This run uses the ASAP7 PDK with modified .lib files. The gates' delay, capacitance and power values were changed, so the results differ from those of the original ASAP7. The other PDK files (.lef, .gds, wire RC) are unchanged.

<file path="src/rtl/csr_trap_ctrl.sv">
// Machine-mode trap CSRs and interrupt/WFI/MRET sequencer for the RV32 core.
// Drives PC redirect, pipeline flush and stall beside the EX stage.
module csr_trap_ctrl #(
  parameter logic [31:0] MTVEC_BASE = 32'h0001_0000
) (
  input  logic        clk,
  input  logic        rst,
  input  logic        ex_valid,
  input  logic [31:0] ex_pc,
  input  logic [1:0]  ex_csr_op,
  input  logic [11:0] ex_csr_addr,
  input  logic [31:0] ex_csr_wdata,
  input  logic        ex_mret,
  input  logic        ex_wfi,
  input  logic        ext_irq,
  input  logic        tmr_irq,
  output logic [31:0] csr_rdata,
  output logic        redirect,
  output logic [31:0] redirect_pc,
  output logic        flush,
  output logic        stall
);

  // state | meaning
  // RUN   | normal execution, traps/MRET/CSR writes accepted
  // SLEEP | WFI retired, pipeline stalled until an interrupt pends
  // FLUSH | single cycle after any redirect, nothing accepted
  typedef enum logic [1:0] {
    RUN   = 2'd0,
    SLEEP = 2'd1,
    FLUSH = 2'd2
  } state_t;

  localparam logic [31:0] MTVEC    = MTVEC_BASE & ~32'h3;
  localparam logic [11:0] A_STATUS = 12'h300;
  localparam logic [11:0] A_IE     = 12'h304;
  localparam logic [11:0] A_TVEC   = 12'h305;
  localparam logic [11:0] A_EPC    = 12'h341;
  localparam logic [11:0] A_CAUSE  = 12'h342;
  localparam logic [11:0] A_IP     = 12'h344;

  state_t      state;
  logic        mie_b;
  logic        mpie;
  logic        mtie;
  logic        meie;
  logic [31:0] mepc;
  logic [31:0] mcause;
  logic [31:0] wake_pc;
  logic        ext_s1, ext_s2;
  logic        tmr_s1, tmr_s2;

  logic [1:0]  pend;
  logic        irq_any;
  logic        take_irq;
  logic        sleep_trap;
  logic        trap;
  logic        do_mret;
  logic        csr_we;
  logic [31:0] csr_old;
  logic [31:0] csr_new;

  assign pend       = {ext_s2 & meie, tmr_s2 & mtie};
  assign irq_any    = |pend;
  assign take_irq   = ex_valid & mie_b & irq_any & (state == RUN);
  assign sleep_trap = (state == SLEEP) & irq_any & mie_b;
  assign trap       = take_irq | sleep_trap;
  assign do_mret    = (state == RUN) & ex_valid & ex_mret & ~take_irq;
  assign csr_we     = (state == RUN) & ex_valid & ~take_irq & (ex_csr_op != 2'b00);

  always_comb begin
    csr_old = 32'h0;
    case (ex_csr_addr)
      A_STATUS: csr_old = {19'd0, 2'b11, 3'd0, mpie, 3'd0, mie_b, 3'd0};
      A_IE:     csr_old = {20'd0, meie, 3'd0, mtie, 7'd0};
      A_TVEC:   csr_old = MTVEC;
      A_EPC:    csr_old = mepc;
      A_CAUSE:  csr_old = mcause;
      A_IP:     csr_old = {20'd0, ext_s2, 3'd0, tmr_s2, 7'd0};
      default:  csr_old = 32'h0;
    endcase
  end

  always_comb begin
    csr_new = csr_old;
    case (ex_csr_op)
      2'b01:   csr_new = ex_csr_wdata;
      2'b10:   csr_new = csr_old | ex_csr_wdata;
      2'b11:   csr_new = csr_old & ~ex_csr_wdata;
      default: csr_new = csr_old;
    endcase
  end

  // Outputs are held at their reset values while rst is asserted.
  assign csr_rdata   = rst ? 32'h0 : csr_old;
  assign redirect    = ~rst & (trap | do_mret);
  assign flush       = ~rst & (trap | do_mret);
  assign redirect_pc = rst ? 32'h0 : (trap ? MTVEC : (do_mret ? mepc : 32'h0));
  assign stall       = ~rst & (state == SLEEP) & ~irq_any;

  always_ff @(posedge clk or posedge rst) begin
    if (rst) begin
      state   <= RUN;
      mie_b   <= 1'b0;
      mpie    <= 1'b0;
      mtie    <= 1'b0;
      meie    <= 1'b0;
      mepc    <= 32'h0;
      mcause  <= 32'h0;
      wake_pc <= 32'h0;
      ext_s1  <= 1'b0;
      ext_s2  <= 1'b0;
      tmr_s1  <= 1'b0;
      tmr_s2  <= 1'b0;
    end else begin
      ext_s1 <= ext_irq;
      ext_s2 <= ext_s1;
      tmr_s1 <= tmr_irq;
      tmr_s2 <= tmr_s1;
      case (state)
        RUN: begin
          if (take_irq) begin
            mepc   <= ex_pc & ~32'h3;
            mcause <= pend[1] ? 32'h8000_000B : 32'h8000_0007;
            mpie   <= mie_b;
            mie_b  <= 1'b0;
            state  <= FLUSH;
          end else if (do_mret) begin
            mie_b  <= mpie;
            mpie   <= 1'b1;
            state  <= FLUSH;
          end else begin
            if (csr_we) begin
              case (ex_csr_addr)
                A_STATUS: begin
                  mie_b <= csr_new[3];
                  mpie  <= csr_new[7];
                end
                A_IE: begin
                  mtie <= csr_new[7];
                  meie <= csr_new[11];
                end
                A_EPC:   mepc   <= csr_new & ~32'h3;
                A_CAUSE: mcause <= csr_new;
                default: ;
              endcase
            end
            if (ex_valid && ex_wfi) begin
              wake_pc <= (ex_pc + 32'd4) & ~32'h3;
              state   <= SLEEP;
            end
          end
        end
        SLEEP: begin
          if (sleep_trap) begin
            mepc   <= wake_pc;
            mcause <= pend[1] ? 32'h8000_000B : 32'h8000_0007;
            mpie   <= mie_b;
            mie_b  <= 1'b0;
            state  <= FLUSH;
          end else if (irq_any) begin
            state  <= RUN;
          end
        end
        FLUSH:   state <= RUN;
        default: state <= RUN;
      endcase
    end
  end

endmodule

</file>
<file path="config.mk">
export PLATFORM = asap7
export DESIGN_NAME = csr_trap_ctrl
export DESIGN_NICKNAME = d
export VERILOG_FILES = /design/src/rtl/csr_trap_ctrl.sv
export SDC_FILE = /design/constraint.sdc
export NUM_CORES = 1
export LEC_CHECK = 0
export ABC_AREA = 1
export BUFFER_PORTS_ARGS = -buffer_cell BUFx2_ASAP7_75t_R
export CORE_UTILIZATION = 59
export CORNER = TC
export CTS_BUF_LIST = BUFx4_ASAP7_75t_R
export CTS_CLUSTER_SIZE = 14
export DETAILED_ROUTE_END_ITERATION = 8
export PLACE_DENSITY = 0.93
export REMOVE_ABC_BUFFERS = 1
export SLEW_MARGIN = 10
export SYNTH_ARGS = -nofsm -noshare
export SYNTH_HDL_FRONTEND = slang
export SYNTH_SLANG_ARGS = --single-unit
export TC_NLDM_LIB_FILES = /design/modified/asap7sc7p5t_AO_RVT_TT_nldm_211120.lib /design/modified/asap7sc7p5t_INVBUF_RVT_TT_nldm_220122.lib /design/modified/asap7sc7p5t_OA_RVT_TT_nldm_211120.lib /design/modified/asap7sc7p5t_SIMPLE_RVT_TT_nldm_211120.lib /design/modified/asap7sc7p5t_SEQ_RVT_TT_nldm_220123.lib
</file>
<file path="constraint.sdc">
# times in ps, capacitances in fF
create_clock -name clk -period 720 [get_ports clk]
set_input_delay 144 -clock clk [delete_from_list [all_inputs] [get_ports clk]]
set_output_delay 144 -clock clk [all_outputs]
set_load 0.5 [all_outputs]
</file>
<file path="asap7_excerpts/config.mk">
# Some lines of asap7/config.mk
# A value set with ?= is a default, which the design's own settings replace.
export DONT_USE_CELLS          = *x1p*_ASAP7* *xp*_ASAP7*
export DONT_USE_CELLS          += SDF* ICG*
export PLACE_DENSITY ?= 0.60
export MIN_ROUTING_LAYER       ?= M2
export MIN_CLK_ROUTING_LAYER   ?= M4
export MAX_ROUTING_LAYER       ?= M7
</file>
<file path="asap7_excerpts/tech.lef">
# Some lines of asap7/lef/asap7_tech_1x_201209.lef
LAYER M2
  TYPE ROUTING ;
  DIRECTION HORIZONTAL ;
  WIDTH 0.018 ;
  PITCH 0.045 0.036 ;
END M2
LAYER M3
  TYPE ROUTING ;
  DIRECTION VERTICAL ;
  PITCH 0.036 ;
  WIDTH 0.018 ;
END M3
LAYER M4
  TYPE ROUTING ;
  DIRECTION HORIZONTAL ;
  PITCH 0.048 ;
  WIDTH 0.024 ;
END M4
LAYER M5
  TYPE ROUTING ;
  DIRECTION VERTICAL ;
  PITCH 0.048 ;
  WIDTH 0.024 ;
END M5
LAYER M6
  TYPE ROUTING ;
  DIRECTION HORIZONTAL ;
  PITCH 0.064 ;
  WIDTH 0.032 ;
END M6
LAYER M7
  TYPE ROUTING ;
  DIRECTION VERTICAL ;
  PITCH 0.064 ;
  WIDTH 0.032 ;
  TYPE ROUTING ;
  DIRECTION VERTICAL ;
END M7
# Some lines of asap7/lef/asap7sc7p5t_28_R_1x_220121a.lef
SITE asap7sc7p5t
  CLASS CORE ;
  SIZE 0.054 BY 0.270 ;
END asap7sc7p5t
</file>
<file path="asap7_excerpts/setRC.tcl">
# Some lines of asap7/setRC.tcl
# Resistance in kohm and capacitance in fF, per um of wire. Final timing uses extracted values instead.
set_layer_rc -layer M2 -resistance 4.62311E-02 -capacitance 1.84542E-01
set_layer_rc -layer M3 -resistance 3.63251E-02 -capacitance 1.53955E-01
set_layer_rc -layer M4 -resistance 2.03083E-02 -capacitance 1.89434E-01
set_layer_rc -layer M5 -resistance 1.93005E-02 -capacitance 1.71593E-01
set_layer_rc -layer M6 -resistance 1.18619E-02 -capacitance 1.76146E-01
set_layer_rc -layer M7 -resistance 1.25311E-02 -capacitance 1.47030E-01
set_wire_rc -signal -resistance 3.23151E-02 -capacitance 1.73323E-01
set_wire_rc -clock -resistance 5.13971E-02 -capacitance 1.44549E-01
</file>
<file path="asap7_excerpts/modified/cells.lib">
/* modified .lib (not the original values) */
/* An excerpt, not the whole library; the values are the modified ones that the flow read. Cells:
   for some kinds of gate, the type with the most total area after synthesis of run 1. It also
   covers part of the worst setup path after synthesis of run 1. Some of that path's arcs have their
   delay table, with only the index points near the path's slews and loads. Where several tables fit
   an arc's edges, the slowest sets its delay; tables that set no delay on this path are left out.
   Further tables are examples, with their first few index points only. Units and nominal
   conditions, the same in each file, are given once. Other cells, attributes and tables are
   omitted. */
/* /design/modified/asap7sc7p5t_AO_RVT_TT_nldm_211120.lib (modified) */
library (asap7sc7p5t_AO_RVT_TT_nldm_211120) {
  delay_model : table_lookup;
  capacitive_load_unit (1,ff);
  leakage_power_unit : "1pW";
  time_unit : "1ps";
  voltage_unit : "1V";
  input_threshold_pct_fall : 50;
  input_threshold_pct_rise : 50;
  nom_voltage : 0.7;
  output_threshold_pct_fall : 50;
  output_threshold_pct_rise : 50;
  slew_lower_threshold_pct_fall : 10;
  slew_lower_threshold_pct_rise : 10;
  slew_upper_threshold_pct_fall : 90;
  slew_upper_threshold_pct_rise : 90;
  lu_table_template (delay_template_7x7_x1) {
    variable_1 : input_net_transition;
    variable_2 : total_output_net_capacitance;
  }
  cell (AOI21x1_ASAP7_75t_R) {
    area : 0.11664;
    leakage_power () {
      value : 118.072;
    }
    pin (Y) {
      direction : output;
      function : "(!A1 * !B) + (!A2 * !B)";
      timing () {
        related_pin : "A1";
        timing_sense : negative_unate;
        timing_type : combinational;
        cell_rise (delay_template_7x7_x1) {
          index_1 ("5, 10, 20");
          index_2 ("0.36, 0.72");
          values ( \
            "13.2406, 15.7168", \
            "15.2617, 17.7143", \
            "18.2772, 21.2298" \
          );
        }
      }
    }
    pin (A1) {
      direction : input;
      capacitance : 0.923392;
    }
    pin (A2) {
      direction : input;
      capacitance : 0.79953;
    }
    pin (B) {
      direction : input;
      capacitance : 0.941527;
    }
  }
}
/* /design/modified/asap7sc7p5t_INVBUF_RVT_TT_nldm_220122.lib (modified) */
library (asap7sc7p5t_INVBUF_RVT_TT_nldm_211120) {
  lu_table_template (delay_template_7x7_x1) {
    variable_1 : input_net_transition;
    variable_2 : total_output_net_capacitance;
  }
  cell (BUFx2_ASAP7_75t_R) {
    area : 0.0729;
    leakage_power () {
      value : 70.9415;
    }
    pin (Y) {
      direction : output;
      function : "A";
      timing () {
        related_pin : "A";
        timing_sense : positive_unate;
        timing_type : combinational;
        cell_rise (delay_template_7x7_x1) {
          index_1 ("20, 40");
          index_2 ("1.44, 2.88, 5.76, 11.52, 23.04, 46.08, 92.16");
          values ( \
            "22.6519, 26.0253, 32.1658, 43.9007, 67.2352, 113.757, 206.69", \
            "28.1817, 31.6608, 37.8654, 49.6504, 72.9251, 119.43, 212.379" \
          );
        }
        cell_fall (delay_template_7x7_x1) {
          index_1 ("5, 10");
          index_2 ("2.88, 5.76, 11.52");
          values ( \
            "21.9481, 27.3161, 37.1879", \
            "23.6892, 29.0579, 38.9301" \
          );
        }
      }
    }
    pin (A) {
      direction : input;
      capacitance : 0.464823;
    }
  }
  cell (INVx1_ASAP7_75t_R) {
    area : 0.04374;
    leakage_power () {
      value : 22.5099;
    }
    pin (Y) {
      direction : output;
      function : "!A";
      timing () {
        related_pin : "A";
        timing_sense : negative_unate;
        timing_type : combinational;
        cell_rise (delay_template_7x7_x1) {
          index_1 ("20, 40, 80");
          index_2 ("0.72, 1.44");
          values ( \
            "20.6359, 27.1781", \
            "27.928, 36.8435", \
            "37.5292, 50.0595" \
          );
        }
      }
    }
    pin (A) {
      direction : input;
      capacitance : 0.43395;
    }
  }
}
/* /design/modified/asap7sc7p5t_OA_RVT_TT_nldm_211120.lib (modified) */
library (asap7sc7p5t_OA_RVT_TT_nldm_211120) {
  lu_table_template (delay_template_7x7_x1) {
    variable_1 : input_net_transition;
    variable_2 : total_output_net_capacitance;
  }
  power_lut_template (power_template_7x7_x1) {
    variable_1 : input_transition_time;
    variable_2 : total_output_net_capacitance;
  }
  cell (OA21x2_ASAP7_75t_R) {
    area : 0.10206;
    pin (Y) {
      direction : output;
      function : "(A1 * B) + (A2 * B)";
      timing () {
        related_pin : "B";
        timing_sense : positive_unate;
        timing_type : combinational;
        when : "(A1 * !A2)";
        cell_rise (delay_template_7x7_x1) {
          index_1 ("160, 320");
          index_2 ("1.44, 2.88");
          values ( \
            "64.9904, 70.9053", \
            "81.6284, 88.1559" \
          );
        }
      }
    }
    pin (A1) {
      direction : input;
      capacitance : 0.504762;
    }
    pin (A2) {
      direction : input;
      capacitance : 0.532251;
    }
    pin (B) {
      direction : input;
      capacitance : 0.521115;
    }
  }
  cell (OAI21x1_ASAP7_75t_R) {
    area : 0.11664;
    leakage_power () {
      value : 86.8527;
    }
    pin (Y) {
      direction : output;
      function : "(!A1 * !A2) + (!B)";
      internal_power () {
        related_pin : "B";
        when : "(!A1 * A2)";
        rise_power (power_template_7x7_x1) {
          index_1 ("5, 10");
          index_2 ("0.72, 1.44, 2.88");
          values ( \
            "0.401219, 0.405528, 0.412452", \
            "0.389532, 0.397337, 0.400173" \
          );
        }
      }
    }
    pin (A1) {
      direction : input;
      capacitance : 1.01228;
    }
    pin (A2) {
      direction : input;
      capacitance : 0.866772;
    }
    pin (B) {
      direction : input;
      capacitance : 1.13813;
    }
  }
}
/* /design/modified/asap7sc7p5t_SIMPLE_RVT_TT_nldm_211120.lib (modified) */
library (asap7sc7p5t_SIMPLE_RVT_TT_nldm_211120) {
  lu_table_template (delay_template_7x7_x1) {
    variable_1 : input_net_transition;
    variable_2 : total_output_net_capacitance;
  }
  power_lut_template (power_template_7x7_x1) {
    variable_1 : input_transition_time;
    variable_2 : total_output_net_capacitance;
  }
  cell (AND3x1_ASAP7_75t_R) {
    area : 0.08748;
    leakage_power () {
      value : 74.5624;
    }
    pin (Y) {
      direction : output;
      function : "(A * B * C)";
      timing () {
        related_pin : "A";
        timing_sense : positive_unate;
        timing_type : combinational;
        cell_rise (delay_template_7x7_x1) {
          index_1 ("5, 10, 20");
          index_2 ("0.72, 1.44, 2.88");
          values ( \
            "23.2174, 27.2267, 34.0835", \
            "24.5909, 28.6504, 35.4284", \
            "27.629, 31.5718, 38.4165" \
          );
        }
      }
    }
    pin (A) {
      direction : input;
      capacitance : 0.401033;
    }
    pin (B) {
      direction : input;
      capacitance : 0.37605;
    }
    pin (C) {
      direction : input;
      capacitance : 0.375557;
    }
  }
  cell (NAND2x1_ASAP7_75t_R) {
    area : 0.08748;
    leakage_power () {
      value : 51.0919;
    }
    pin (Y) {
      direction : output;
      function : "(!A) + (!B)";
      timing () {
        related_pin : "A";
        timing_sense : negative_unate;
        timing_type : combinational;
        cell_rise (delay_template_7x7_x1) {
          index_1 ("5, 10, 20");
          index_2 ("0.72, 1.44");
          values ( \
            "12.0374, 15.4759", \
            "14.0273, 17.5786", \
            "18.2708, 21.7552" \
          );
        }
      }
      internal_power () {
        related_pin : "B";
        rise_power (power_template_7x7_x1) {
          index_1 ("5, 10, 20");
          index_2 ("0.72, 1.44, 2.88");
          values ( \
            "0.133788, 0.13911, 0.14342", \
            "0.128524, 0.132694, 0.137517", \
            "0.123317, 0.12649, 0.131296" \
          );
        }
      }
    }
    pin (A) {
      direction : input;
      capacitance : 0.970379;
    }
    pin (B) {
      direction : input;
      capacitance : 0.970524;
    }
  }
  cell (NOR2x1_ASAP7_75t_R) {
    area : 0.08748;
    leakage_power () {
      value : 44.3139;
    }
    pin (Y) {
      direction : output;
      function : "(!A * !B)";
      timing () {
        related_pin : "A";
        timing_sense : negative_unate;
        timing_type : combinational;
        cell_rise (delay_template_7x7_x1) {
          index_1 ("5, 10, 20");
          index_2 ("0.72, 1.44, 2.88");
          values ( \
            "12.8197, 16.695, 24.3296", \
            "14.8966, 18.8025, 26.4767", \
            "18.1941, 22.5404, 30.2558" \
          );
        }
      }
    }
    pin (A) {
      direction : input;
      capacitance : 0.941278;
    }
    pin (B) {
      direction : input;
      capacitance : 0.956149;
    }
  }
  cell (OR3x1_ASAP7_75t_R) {
    area : 0.08748;
    leakage_power () {
      value : 80.0171;
    }
    pin (Y) {
      direction : output;
      function : "(A) + (B) + (C)";
      timing () {
        related_pin : "A";
        timing_sense : positive_unate;
        timing_type : combinational;
        cell_rise (delay_template_7x7_x1) {
          index_1 ("5, 10");
          index_2 ("0.72, 1.44, 2.88");
          values ( \
            "21.6867, 26.6749, 36.1545", \
            "24.4181, 29.3969, 38.8915" \
          );
        }
      }
    }
    pin (A) {
      direction : input;
      capacitance : 0.455462;
    }
    pin (B) {
      direction : input;
      capacitance : 0.425858;
    }
    pin (C) {
      direction : input;
      capacitance : 0.426078;
    }
  }
  cell (TIEHIx1_ASAP7_75t_R) {
    area : 0.04374;
    leakage_power () {
      value : 0.780381;
    }
    pin (H) {
      direction : output;
      function : "1";
    }
  }
  cell (XNOR2x2_ASAP7_75t_R) {
    area : 0.16038;
    leakage_power () {
      value : 113.538;
    }
    pin (Y) {
      direction : output;
      function : "(A * B) + (!A * !B)";
      timing () {
        related_pin : "A";
        timing_sense : positive_unate;
        timing_type : combinational;
        when : "B";
        cell_rise (delay_template_7x7_x1) {
          index_1 ("5, 10");
          index_2 ("1.44, 2.88");
          values ( \
            "35.5271, 41.5228", \
            "37.4003, 43.3952" \
          );
        }
      }
    }
    pin (A) {
      direction : input;
      capacitance : 0.797577;
    }
    pin (B) {
      direction : input;
      capacitance : 0.771085;
    }
  }
}
/* /design/modified/asap7sc7p5t_SEQ_RVT_TT_nldm_220123.lib (modified) */
library (asap7sc7p5t_SEQ_RVT_TT_nldm_220123) {
  lu_table_template (delay_template_7x7) {
    variable_1 : input_net_transition;
    variable_2 : total_output_net_capacitance;
  }
  power_lut_template (passive_power_template_7x1) {
    variable_1 : input_transition_time;
  }
  cell (DFFASRHQNx1_ASAP7_75t_R) {
    area : 0.37908;
    leakage_power () {
      value : 132.735;
    }
    pin (QN) {
      direction : output;
      function : "IQN";
      timing () {
        related_pin : "CLK";
        timing_sense : non_unate;
        timing_type : rising_edge;
        cell_rise (delay_template_7x7) {
          index_1 ("5, 10");
          index_2 ("0.72, 1.44");
          values ( \
            "65.6461, 72.2849", \
            "67.8537, 74.4904" \
          );
        }
      }
    }
    pin (CLK) {
      direction : input;
      capacitance : 0.444383;
      internal_power () {
        when : "(!D * !RESETN * !SETN * !QN)";
        rise_power (passive_power_template_7x1) {
          index_1 ("5, 10, 20");
          values ( \
            "0.283035, 0.279954, 0.274782" \
          );
        }
      }
    }
    pin (D) {
      direction : input;
      capacitance : 0.539212;
    }
    pin (RESETN) {
      direction : input;
      capacitance : 0.710198;
    }
    pin (SETN) {
      direction : input;
      capacitance : 1.03627;
    }
    ff (IQN,IQNN) {
      clear : "!SETN";
      clocked_on : "CLK";
      next_state : "!D";
      preset : "!RESETN";
    }
  }
}
</file>
Results with the modified .lib:
Word-level counts from Yosys, hierarchy flattened
Index checks and enable logic that the tools add are counted.
{"block": "totals", "in_bits": 85, "ff_bits": 104, "latch_bits": 0, "romBits": 0, "mem_bits_rw": 0, "out_inout_bits": 67, "n_memories": 0}
{"block": "op_classes", "order_cmp": 0, "shift": 0, "eq_ne": 19, "add_sub_neg": 1, "bitwise": 24, "mul": 0, "reduce_logical": 11, "mux": 37, "div_mod_pow": 0}
{"op": "$mux W32", "count": 14}
{"op": "$pmux W32 S6", "count": 1}
{"op": "$pmux W32 S2", "count": 2}
{"op": "$pmux W32 S3", "count": 1}
{"op": "$eq A12 B10 Y1 const B", "count": 6}
{"op": "$add A32 B3 Y32 const B", "count": 1}
{"op": "$and A32 B32 Y32", "count": 1}
{"op": "$not A32 Y32", "count": 1}
{"op": "$or A32 B32 Y32", "count": 1}
{"op": "$and A1 B1 Y1", "count": 15}
{"op": "$reduce_and A5 Y1", "count": 3}
{"op": "$mux W1", "count": 10}
{"op": "$mux W2", "count": 5}
{"op": "$ne A3 B3 Y1 const B", "count": 3}
{"op": "$ne A4 B3 Y1 const B", "count": 2}
{"op": "$reduce_and A4 Y1", "count": 2}
{"op": "$ne A3 B2 Y1 const B", "count": 2}
{"op": "$eq A2 B1 Y1 const B", "count": 2}
{"op": "$eq A2 B2 Y1 const B", "count": 2}
{"op": "$mux W4", "count": 1}
{"op": "$ne A4 B4 Y1 const B", "count": 1}
{"op": "$not A1 Y1", "count": 4}
{"op": "$pmux W1 S2", "count": 2}
{"op": "$pmux W2 S2", "count": 1}
{"op": "7 further kinds", "count": 9}

Depth between registers and ports, before layout
Gate-level depths: netlist of run 1.
{"block": "logic_depth", "depth_word": 11, "mapped_depth": 13, "mapped_depth_nobuf": 12}

Worst setup path after synthesis of run 1
No wires, ideal clock.
{"block": "synth_timing", "path_kind": "input-to-output", "from": "input port rst", "to": "output port csr_rdata[11]", "slack_ps": 87.8, "required_ps": 576.0, "path_buffers": 3, "stages": 5, "arrival_ps": 488.2, "path_cell_list": "BUFx2 INVx1 BUFx2 BUFx2 OA21x2"}
{"block": "synth_via", "elab_chain_cells": 1}
{"element": "from (decl)", "line": "7", "rtl": "input logic rst,"}
{"element": "$mux W32", "line": "95", "rtl": "assign csr_rdata = rst ? 32'h0 : csr_old;"}
{"element": "to (decl)", "line": "17", "rtl": "output logic [31:0] csr_rdata,"}
No other way between the ends.

Worst setup path in the final report of run 1
{"block": "layout_timing", "from": "input port ex_csr_addr[6]", "to": "output port csr_rdata[19]"}
{"block": "layout_via", "elab_chain_cells": 3, "elab_cells_between_ends": 8, "cone_classes": "eq/ne (6); mux (2)"}
{"element": "from (decl)", "line": "11", "rtl": "input logic [11:0] ex_csr_addr,"}
{"element": "$eq A12 B10 Y1", "line": "73", "rtl": "case (ex_csr_addr)"}
{"element": "$pmux W32 S6 (*)", "line": "73"}
{"element": "$mux W32 (*)", "line": "95"}
Every way passes the cells marked *; elsewhere a longest branch is shown, timed or not.

Use of the excerpt's cells after synthesis of run 1
{"lib_cell": "DFFASRHQNx1", "count": 102, "area_um2": 38.666}
{"lib_cell": "NAND2x1", "count": 143, "area_um2": 12.510}
{"lib_cell": "OAI21x1", "count": 86, "area_um2": 10.031}
{"lib_cell": "NOR2x1", "count": 81, "area_um2": 7.086}
{"lib_cell": "AND3x1", "count": 72, "area_um2": 6.299}
{"lib_cell": "BUFx2", "count": 73, "area_um2": 5.322}
{"lib_cell": "INVx1", "count": 121, "area_um2": 5.293}
{"lib_cell": "AOI21x1", "count": 41, "area_um2": 4.782}
{"lib_cell": "OA21x2", "count": 11, "area_um2": 1.123}
{"lib_cell": "OR3x1", "count": 10, "area_um2": 0.875}
{"lib_cell": "XNOR2x2", "count": 1, "area_um2": 0.160}
{"lib_cell": "TIEHIx1", "count": 1, "area_um2": 0.044}
{"lib_cell": "types not in the excerpt (20)", "count": 236, "area_um2": 25.180}
{"lib_cell": "all cells", "count": 978, "area_um2": 117.369}

Slew, load and delay along the worst setup path after synthesis of run 1
No wires, ideal clock.
{"block": "synth_path_start", "path_kind": "input-to-output", "input_arrival_ps": 144.0}
{"lib_cell": "BUFx2", "arc": "A->Y", "edge_in_out": "fall->fall", "input_transition_ps": 0.0, "output_load_fF": 6.07, "arc_delay_ps": 26.1, "t_out_ps": 170.1}
{"lib_cell": "INVx1", "arc": "A->Y", "edge_in_out": "fall->rise", "input_transition_ps": 25.1, "output_load_fF": 1.39, "arc_delay_ps": 29.2, "t_out_ps": 199.3}
{"lib_cell": "BUFx2", "arc": "A->Y", "edge_in_out": "rise->rise", "input_transition_ps": 33.6, "output_load_fF": 4.44, "arc_delay_ps": 33.2, "t_out_ps": 232.5}
{"lib_cell": "BUFx2", "arc": "A->Y", "edge_in_out": "rise->rise", "input_transition_ps": 24.2, "output_load_fF": 76.26, "arc_delay_ps": 175.8, "t_out_ps": 408.4}
{"lib_cell": "OA21x2", "arc": "B->Y", "edge_in_out": "rise->rise", "input_transition_ps": 343.9, "output_load_fF": 0.50, "arc_delay_ps": 79.8, "t_out_ps": 488.2}
{"block": "synth_capture", "arrival_ps": 488.2, "required_ps": 576.0, "slack_ps": 87.8}

Results with the modified .lib:
==> run_results.csv, run 1 <==
group,metric,value,unit
synth,yosysTopAreaCell,"DFFASRHQNx1",
timing,fin_worst_skew,5.00,ps
grt,grt-ovfl-total,0,
timing,finalCritPeriodShare,0.883,
placement,placed_area,131,um2
clock_tree,ctsHoldBuffers,0,
timing,finalWorstSetupSlack,84.6,ps
floorplan,die_area,259,um2
synth,synth_cell_types,32,
synth,yosys_register_bits,102,
timing,tns,0,ps
final_layout,layout-drive-gt1-share,0.242,
timing,grt_setup_unrepaired,"no",
synth,yosys_most_used_dff,"DFFASRHQNx1",
pwr,p_leak,0.0589,uW
clock_tree,root_buffer,"BUFx4",
job,cap_violations,0,
final_layout,diodes,0,
synth,yosys_warnings,1,
floorplan,rows,51,
clock_tree,h-tree-depth,3,
worst_setup_path,worstPathRequired,576,ps
clock_tree,clock-sinks,102,
synth,synth_area_per_cell,0.120,um2
worst_setup_path,path_class,"input pin to output port",
grt,grt_pass1_vias,8380,
worst_setup_path,crit_path_end_kind,"output port",
clock_tree,clk_pin_slew,28,ps
synth,netlist_area,117,um2
worst_setup_path,path_max_fanout,27,
clock_tree,cts_tree,"done",
synth,synth_top_cell_area_share,0.329,
placement,place_congestion,0.611,
detailed_routing,ant_nets,0,
synth,synth_cells,978,
floorplan,die_h,16.1,um
final_layout,post-route-util,0.683,
detailed_routing,wl,2630,um
pwr,ir_drop,2080,uV
placement,io_buffers,147,
grt,grt_max_degree,49,
hold_path,hold_class,"register to register",
floorplan,ioPinCount,152,
detailed_routing,vias,9208,
timing,worstMarginPinSlew,213,ps
clock_tree,cts_made_buffers,9,
placement,hpwl,2000,um
detailed_routing,vias_per_cell,7.23,
timing,drv_slew,0,
grt,grt_pass1_wl,4130,um
synth,async_reset_ff_frac,1.00,
final_layout,area_delta_synth_final,12.5,%
clock_tree,cts_setup_buffers,0,
worst_setup_path,startpoint_type,"input pin",
floorplan,core-area,193,um2
clock_tree,insertion_delay,67,ps
worst_setup_path,arrival,491,ps
timing,finalHoldViolations,0,
floorplan,dieWidth,16.1,um
timing,fmax,1570,MHz
timing,max_slew_margin,0.333,
timing,period_needed,635,ps
status,status,"finished, final reports clean",
final_layout,nNetsFinal,1252,
placement,place_ws,93.1,ps
detailed_routing,drt_iter0_drc,250,
timing,finalSetupViolations,0,
synth,synth-seq-area-share,0.329,
detailed_routing,first_pass_iters,4,
synth,ys_top_cells_by_area,"DFFASRHQNx1 (33%), NAND2x1 (11%), OAI21x1 (8.5%)",
clock_tree,ctsResizeCount,0,
detailed_routing,routedWlPerCell,2.07,um
pwr,p_per_area,5920,nW/um2
floorplan,start_util,0.607,
grt,grt_use_total,0.121,
detailed_routing,post-route-drc-count,0,
final_layout,fin_area,132,um2
clock_tree,cts.path.max_buffers,2,
-- cell type report --
cell class / count / area [um2]
fill: 978 / 61.3
multi-input combinational: 658 / 66.1
timing repair buffer: 164 / 12.6
tap: 102 / 2.97
tie: 104 / 4.55
inverter: 128 / 5.76
clock buffer: 9 / 0.919
sequential: 102 / 38.7
clock inverter: 6 / 0.437
-- flip-flops by register name (all words and copies together), names as in the netlist, 2 cells and up --
| signal | flops |
|---|---|
| state | 2 |
| wake_pc | 30 |
| mcause | 32 |
| mepc | 30 |
-- Yosys cell counts, drive strengths merged (3+ instances only) --
master	instances
NAND2	147
INV	128
DFFASRHQN	102
BUF	88
OAI21	86
NOR2	83
AND3	73
AND2	69
AO21	49
AOI21	41
AOI22	28
AO32	19
AND4	12
NAND3	12
OA21	11
OR3	10
OA22	6
OAI22	5
AO22	3
-- power by group --
group | internal [uW] | total, uW | switching (uW)
Clock | 27.5 | 80.5 | 53.1
Combinational | 141 | 371 | 230
Sequential | 294 | 329 | 35.0
-- cell families (layout without fill, tap and decap cells) --
| family | after synthesis | count (layout) | synth area share |
|---|---|---|---|
| xor+xnor | 2 | 2 | 0.00273 |
| flops | 102 | 102 | 0.329 |
| simple gates | 408 | 408 | 0.318 |
| buf+inv | 216 | 307 | 0.106 |
| compound gates | 248 | 248 | 0.243 |
| other cells | 2 | 104 | 0.000745 |
-- critical path, cell delays in order --
cell	delay (ps)
BUFx2	17
INVx1	18
NOR2x1	18
NAND2x1	16
NOR2x1	15
BUFx3	33
AND2x2	72
AOI22x1	77
NOR2x1	30
BUFx2	29
-- path summary, 6_finish.rpt --
| path | slack, ps | endpoint | startpoint | cells past startpoint |
|---|---|---|---|---|
| hold / removal | 65 | ext_s2 | ext_s1 | 1 |
| setup reg to reg | 111 | mcause[19] | meie | 12 |
| hold reg to reg | 65 | ext_s2 | ext_s1 | 1 |
| setup / recovery | 85 | csr_rdata[19] | ex_csr_addr[6] | 10 |
| max in group asynchronous | 499 | mtie | rst | 3 |
| min in group asynchronous | 105 | wake_pc[30] | rst | 2 |
-- routing by layer --
metal | GRT usage | wire (um) | vias to the layer above
M1 | - | - | 3442
M2 | 0.277 | 824 | 4826
M3 | 0.247 | 1310 | 822
M4 | 0.0222 | 353 | 118
M5 | 0.0476 | 146 | 0
M6 | 0 | 0 | 0
M7 | 0 | 0 | -
-- cells in the final DEF, fill, tap and decap left out, types with 2 or more instances in the layout --
cell / count
AND3x1: 72
AOI22x1: 28
TIELOx1: 2
OAI21x1: 86
OR3x1: 10
NAND2x1: 143
INVx1: 120
OAI22x1: 5
AND4x1: 12
INVx2: 10
NAND3x1: 12
AOI21x1: 41
BUFx3: 10
NOR2x2: 2
NAND2x2: 4
AND2x2: 68
AO32x1: 19
DFFASRHQNx1: 102
OA22x2: 6
NOR2x1: 81
INVx4: 3
OA21x2: 11
BUFx6f: 7
BUFx4: 9
BUFx2: 147
AO22x1: 3
TIEHIx1: 102
AO21x1: 49
-- through the flow --
stage | std cells | hold slack (ps) | power [uW]
final | 1273 | 65.3 | 781
after global routing | 1273 | 63.4 | 809
after CTS | 1273 | 65.5 | 779
after detailed placement | 1258 | 66.9 | 702
after global placement | 1258 | 65.0 | 690
after floorplan | 992 | 64.8 | 632
No activity file was read; power rests on OpenSTA's default activity.
==> run 2: changes to the inputs <==
==> constraint.sdc (replaced) <==
# times in ps, capacitances in fF
create_clock -name clk -period 720 [get_ports clk]
set_input_delay 72 -clock clk [delete_from_list [all_inputs] [get_ports clk]]
set_output_delay 72 -clock clk [all_outputs]
set_load 0.5 [all_outputs]
Results with the modified .lib:
==> run 2 against run 1 <==
Compared with the run above: cell count decreased by 0.16%; clock skew decreased by 0.63 ps; register-to-register slack improved by 14 ps; critical path depth increased by 2; via count increased by 0.36%; setup slack improved by 40 ps; clock power increased by 5.7%; sequential share of layout area about the same; worst hold slack got worse by 53 ps; core utilization increased by 0.060 points; non-clock buffer count decreased by 2; first-iteration DRC count decreased by 17%; critical path type is now register to register; critical endpoint is now mcause[26].
==> run_results.csv, run 2 (synthesis results as in run 1) <==
group,metric,value,unit
status,status,"finished, final reports clean",
final_layout,largest_reg_flops,32,
worst_setup_path,worst-path-buf-inv,3,
grt,grt_use_total,0.122,
worst_setup_path,startpoint_type,"register",
placement,io_buffers,147,
timing,worstMarginPinSlew,245,ps
clock_tree,clk_pin_slew,29,ps
pwr,power_frac_clock,0.109,
timing,fin_worst_skew,4.37,ps
grt,grt-ovfl-total,0,
floorplan,dieWidth,16.1,um
worst_setup_path,worstPathRequired,763,ps
detailed_routing,wl,2630,um
grt,grt_pass1_vias,8438,
pwr,switchingPower,320,uW
worst_setup_path,path_class,"register to register",
detailed_routing,top_layer_used,"M5",
pwr,p_int,463,uW
grt,grt_pass1_wl,4140,um
clock_tree,ctsHoldBuffers,2,
clock_tree,cts_made_buffers,9,
detailed_routing,wl_m4,348,um
final_layout,fin_area,132,um2
clock_tree,insertion_delay,67,ps
detailed_routing,routedWlPerCell,2.07,um
pwr,p_per_area,5930,nW/um2
worst_setup_path,cpPeakStageDelay,85,ps
worst_setup_path,regToRegEndpoint,"mcause[26]",
timing,tns,0,ps
placement,placed_area,130,um2
timing,fmax,1680,MHz
floorplan,rows,51,
detailed_routing,m2_length,851,um
worst_setup_path,reg2reg_depth,12,
worst_setup_path,timing.critical_path.mode_cell,"NAND2x1",
pwr,p_leak,0.0586,uW
hold_path,hp-start,"ext_irq",
final_layout,area_delta_synth_final,12.6,%
timing,finalHoldViolations,0,
timing,drv_slew,0,
timing,period_needed,595,ps
detailed_routing,post-route-drc-count,0,
final_layout,diodes,0,
floorplan,die_h,16.1,um
pwr,sequentialPowerShare,0.420,
floorplan,core-area,193,um2
hold_path,hold_end,"ext_s1",
timing,max_slew_margin,0.235,
worst_setup_path,crit_path_end_kind,"register",
final_layout,nNetsFinal,1250,
final_layout,nFillCells,995,
worst_setup_path,worstPathCellList,"INVx2 -> NAND2x1 -> NAND2x1 -> NAND2x1 -> AND3x4 -> INVx2 -> NAND2x1 -> NOR2x2 -> NAND2x2 -> BUFx3 -> NAND2x1 -> OAI21x1",
clock_tree,cts_tree,"done",
floorplan,die_area,259,um2
detailed_routing,wl_m3,1270,um
final_layout,layout-drive-gt1-share,0.240,
clock_tree,cts.path.max_buffers,2,
placement,hpwl,1970,um
final_layout,final_cell_mix,"BUFx2 (149), NAND2x1 (143), INVx1 (120)",
detailed_routing,first_pass_iters,4,
floorplan,start_util,0.607,
hold_path,min_path_cells,2,
clock_tree,h-tree-depth,3,
pwr,comb_power_share,0.471,
grt,grt_max_degree,61,
hold_path,hold_class,"input pin to register",
final_layout,top_register,"mcause",
worst_setup_path,path_max_fanout,31,
pwr,ir_drop,2210,uV
detailed_routing,vias_per_cell,7.27,
timing,finalSetupViolations,0,
clock_tree,ctsResizeCount,0,
clock_tree,root_buffer,"BUFx4",
worst_setup_path,r2r_start,"meie",
detailed_routing,drt_iter0_drc,208,
final_layout,reg_top3,"mcause (32), mepc (30), wake_pc (30)",
placement,place_congestion,0.601,
worst_setup_path,slowest_stage,"DFFASRHQNx1",
pwr,sw_frac_of_total,0.409,
job,cap_violations,0,
worst_setup_path,cpLargestDelayFamily,"simple AND/OR/NAND/NOR gates",
detailed_routing,ant_nets,0,
floorplan,ioPinCount,152,
final_layout,layout_commonest_cell,"BUFx2",
worst_setup_path,arrival,638,ps
timing,finalCritPeriodShare,0.827,
timing,grt_setup_unrepaired,"no",
worst_setup_path,regToRegSetupSlack,125,ps
clock_tree,clock-sinks,102,
detailed_routing,vias,9241,
clock_tree,cts_setup_buffers,0,
## run 2: changes by cell type in the layout (fill, tap and decap cells not counted)
| cell | change |
|---|---|
| INVx4 | -1 |
| CKINVDCx6p67 | +2 |
| BUFx2 | +2 |
| INVx2 | -1 |
| BUFx6f | -4 |
## run 2: layer usage
metal / global-route usage / vias up
M3: 0.242 / 798
M5: 0.0523 / 0
M7: 0 / -
M2: 0.281 / 4894
M4: 0.0223 / 111
M6: 0 / 0
M1: - / 3438
## run 2: how the worst max path moves through the flow
stage	startpoint	endpoint	slack (ps)	cells after the start
floorplan	rst	csr_rdata[11]	-227	2
global placement	ex_csr_op[0]	mcause[2]	126	11
detailed placement	ex_csr_op[0]	mcause[2]	121	11
CTS	meie	mcause[26]	138	12
global route	meie	mcause[21]	109	12
finish	meie	mcause[26]	125	12
## run 2: layout make-up
type	count	area, um2	area share
clock inverter	6	0.991	0.00750
timing repair buffer	162	12.2	0.0921
sequential	102	38.7	0.293
tap	102	2.97	0.0225
clock buffer	9	0.919	0.00695
inverter	128	5.76	0.0436
tie	104	4.55	0.0344
multi-input combinational	658	66.1	0.500
## run 2: metrics by stage
| stage | util | instances | hold slack, ps | setup slack [ps] | total power [uW] |
|---|---|---|---|---|---|
| 2_1_floorplan | - | 992 | 58.7 | -227 | 632 |
| 3_3_place_gp | 0.673 | 1254 | 65.4 | 126 | 688 |
| 3_5_place_dp | 0.673 | 1254 | 66.2 | 121 | 699 |
| 4_1_cts | 0.684 | 1271 | 10.6 | 138 | 780 |
| 5_1_grt | 0.684 | 1271 | 8.07 | 109 | 811 |
| 6_report | 0.684 | 1271 | 12.7 | 125 | 783 |
## run 2: power by group through the flow
stage	Combinational, uW	Clock, uW	Sequential [uW]
after global placement	356	0	333
after global routing	388	89.5	333
after CTS	366	85.0	329
final	369	85.1	329
after floorplan	302	0	330
after detailed placement	364	0	335
==> run 3: changes to the inputs <==
--- a/config.mk
+++ b/config.mk
@@ -5,14 +5,14 @@
 export SDC_FILE = /design/constraint.sdc
 export NUM_CORES = 1
 export LEC_CHECK = 0
-export ABC_AREA = 1
+export ABC_AREA = 0
 export BUFFER_PORTS_ARGS = -buffer_cell BUFx2_ASAP7_75t_R
-export CORE_UTILIZATION = 59
+export CORE_UTILIZATION = 53
 export CORNER = TC
 export CTS_BUF_LIST = BUFx4_ASAP7_75t_R
 export CTS_CLUSTER_SIZE = 14
 export DETAILED_ROUTE_END_ITERATION = 8
-export PLACE_DENSITY = 0.93
+export PLACE_DENSITY = 0.9
 export REMOVE_ABC_BUFFERS = 1
 export SLEW_MARGIN = 10
 export SYNTH_ARGS = -nofsm -noshare
==> constraint.sdc (replaced) <==
# times in ps, capacitances in fF
create_clock -name clk -period 530 [get_ports clk]
set_input_delay 53 -clock clk [delete_from_list [all_inputs] [get_ports clk]]
set_output_delay 53 -clock clk [all_outputs]
set_load 0.5 [all_outputs]
Results with the modified .lib:
==> run 3 against run 2 <==
Compared with the run above: setup slack worse by 96 ps; critical path type is now register to output port; sequential power up 56%; core utilization down 5.5 points; non-clock buffer count up 8; sequential share of layout area up 2.8 points; highest routed layer unchanged; area after synthesis down 12%; wire length down 6.4%; register-to-register slack worse by 90 ps.
==> run_results.csv, run 3 <==
group,metric,value,unit
timing,finalHoldViolations,0,
pwr,p_leak,0.0521,uW
final_layout,layout-drive-gt1-share,0.373,
final_layout,largest_reg_flops,32,
hold_path,hold_class,"input pin to register",
worst_setup_path,slowest_stage,"DFFASRHQNx1",
clock_tree,h-tree-depth,3,
worst_setup_path,worstPathCellList,"OAI22x1 -> NAND2x1 -> NAND2x1 -> OR2x2 -> BUFx6f -> NOR2x1 -> BUFx2",
floorplan,start_util,0.539,
grt,m3_usage,0.234,
timing,fin_worst_skew,4.52,ps
worst_setup_path,path_max_fanout,26,
clock_tree,cts_made_buffers,9,
floorplan,rows,51,
timing,grt_setup_unrepaired,"no",
grt,gr-usage-m2,0.265,
timing,worstMarginPinSlew,173,ps
pwr,ir_drop,2850,uV
detailed_routing,wl,2460,um
clock_tree,cts_setup_buffers,0,
grt,grt_pass1_vias,7577,
final_layout,area_delta_synth_final,16.7,%
synth,yosysMostFrequentCell,"DFFASRHQNx1",
final_layout,post-route-util,0.629,
timing,finalCritPeriodShare,0.947,
detailed_routing,drt_iter0_drc,204,
synth,yosys_most_used_dff,"DFFASRHQNx1",
synth,synth_area_per_cell,0.138,um2
status,status,"finished, final reports clean",
synth,ys_top_cells_by_area,"DFFASRHQNx1 (37%), OA21x2 (8.7%), NAND2x1 (7.9%)",
detailed_routing,ant_nets,0,
timing,fmax,1990,MHz
grt,grt-ovfl-total,0,
final_layout,final_cell_mix,"BUFx2 (151), DFFASRHQNx1 (102), TIEHIx1 (102)",
floorplan,dieWidth,16.0,um
timing,drv_slew,0,
floorplan,die_h,16.0,um
synth,synth_cells,747,
clock_tree,clk_pin_slew,28,ps
synth,async_reset_ff_frac,1.00,
final_layout,nNetsFinal,1053,
grt,grtUsagem4,0.0296,
detailed_routing,vias,8286,
synth,synthTopCellsByCount,"DFFASRHQNx1 (102), NAND2x1 (93), OA21x2 (88), INVx1 (57), BUFx2 (51)",
detailed_routing,first_pass_iters,4,
grt,grt-busiest-layer,"M2",
worst_setup_path,worst-path-buf-inv,2,
worst_setup_path,cpPeakStageDelay,103,ps
timing,finalSetupViolations,0,
placement,place_congestion,0.591,
floorplan,ioPinCount,152,
worst_setup_path,startpoint_type,"register",
detailed_routing,post-route-drc-count,0,
grt,grt_max_degree,47,
worst_setup_path,crit_path_end_kind,"output port",
clock_tree,root_buffer,"BUFx4",
synth,yosysTopAreaCell,"DFFASRHQNx1",
detailed_routing,vias_per_cell,7.71,
clock_tree,insertion_delay,67,ps
synth,synth_top_cell_area_share,0.374,
synth,yosys_warnings,1,
final_layout,layout_commonest_cell,"BUFx2",
pwr,p_per_area,8340,nW/um2
synth,netlist_area,103,um2
worst_setup_path,path_class,"register to output port",
final_layout,diodes,0,
final_layout,nFillCells,1014,
floorplan,core-area,192,um2
job,cap_violations,0,
clock_tree,cts.path.max_buffers,2,
timing,tns,0,ps
clock_tree,clock-sinks,102,
grt,grt_pass1_wl,3850,um
synth,synth-seq-area-share,0.374,
final_layout,reg_top3,"mcause (32), mepc (30), wake_pc (30)",
placement,hpwl,1800,um
placement,io_buffers,147,
clock_tree,cts_tree,"done",
worst_setup_path,worstPathRequired,477,ps
grt,grt_use_total,0.116,
detailed_routing,routedWlPerCell,2.29,um
timing,max_slew_margin,0.460,
floorplan,die_area,255,um2
synth,yosys_register_bits,102,
timing,period_needed,502,ps
worst_setup_path,cpLargestDelayFamily,"simple AND/OR/NAND/NOR gates",
final_layout,top_register,"mcause",
worst_setup_path,arrival,449,ps
worst_setup_path,timing.critical_path.mode_cell,"NAND2x1",
synth,synth_cell_types,37,
[run 3: cell types whose count changed in the layout (fill, tap and decap cells not counted), moves of 29 or more]
cell	before	now
OA21x2	11	88
INVx1	120	57
AND3x1	72	13
OAI21x1	86	28
NAND2x1	143	93
NOR2x1	81	40
AO21x1	49	11
AND2x2	68	39
AO221x1	0	29
[run 3: cell type report]
type / instances / area [um2] / area share
sequential: 102 / 38.7 / 0.321
clock buffer: 9 / 0.919 / 0.00762
clock inverter: 7 / 0.467 / 0.00387
inverter: 57 / 2.55 / 0.0212
tie: 104 / 4.55 / 0.0377
multi-input combinational: 524 / 57.3 / 0.475
timing repair buffer: 170 / 13.1 / 0.109
tap: 102 / 2.97 / 0.0247
[run 3: through the flow]
stage	area [um2]	hold slack [ps]	power, uW	std cells	setup WS [ps]
final	121	14.0	1010	1075	28.2
after global routing	121	10.0	1040	1075	9.32
after CTS	121	12.2	1000	1075	23.3
after detailed placement	119	56.1	898	1055	29.2
after global placement	119	56.1	890	1055	36.4
after floorplan	103	39.7	828	787	-389
[run 3: logic make-up after synthesis]
logic type	synth area share
AO/OA/AOI/OAI	0.302
XOR/XNOR	0.0404
buffers and inverters	0.0711
flip-flops	0.374
other	0.000847
AND/OR/NAND/NOR	0.212
[run 3: worst paths after layout]
kind | start | endpoint | slack [ps] | depth (start not counted)
max | meie | redirect_pc[25] | 28 | 7
min | tmr_irq | tmr_s1 | 14 | 3
max reg2reg | meie | mcause[18] | 34 | 6
min reg2reg | ext_s1 | ext_s2 | 65 | 1
max in group asynchronous | rst | wake_pc[19] | 354 | 4
min in group asynchronous | rst | state[0] | 29 | 2
[run 3: timing repair]
action | in CTS | in global routing
setup endpoints to repair | 0 | 17
endpoints found under the hold margin | 2 | 0
resized for setup | 0 | 1
hold buffers | 4 | 0
[run 3: power breakdown]
part	internal, uW	total [uW]	switching [uW]
sequential	415	514	99.0
clock	37.5	109	71.7
combinational	207	382	175
[run 3: routing by layer]
metal | vias to the layer above | wire, um
M5 | 0 | 105
M1 | 2991 | -
M2 | 4485 | 831
M7 | - | 0
M6 | 0 | 0
M3 | 708 | 1210
M4 | 102 | 317
[run 3: worst register-to-register path, stage delays in order (launching register included)]
cell         delay, ps
DFFASRHQNx1        103
OAI22x1             56
AND3x1              76
NOR2x2              61
AND2x2              70
AO32x1              82
OA21x2              41
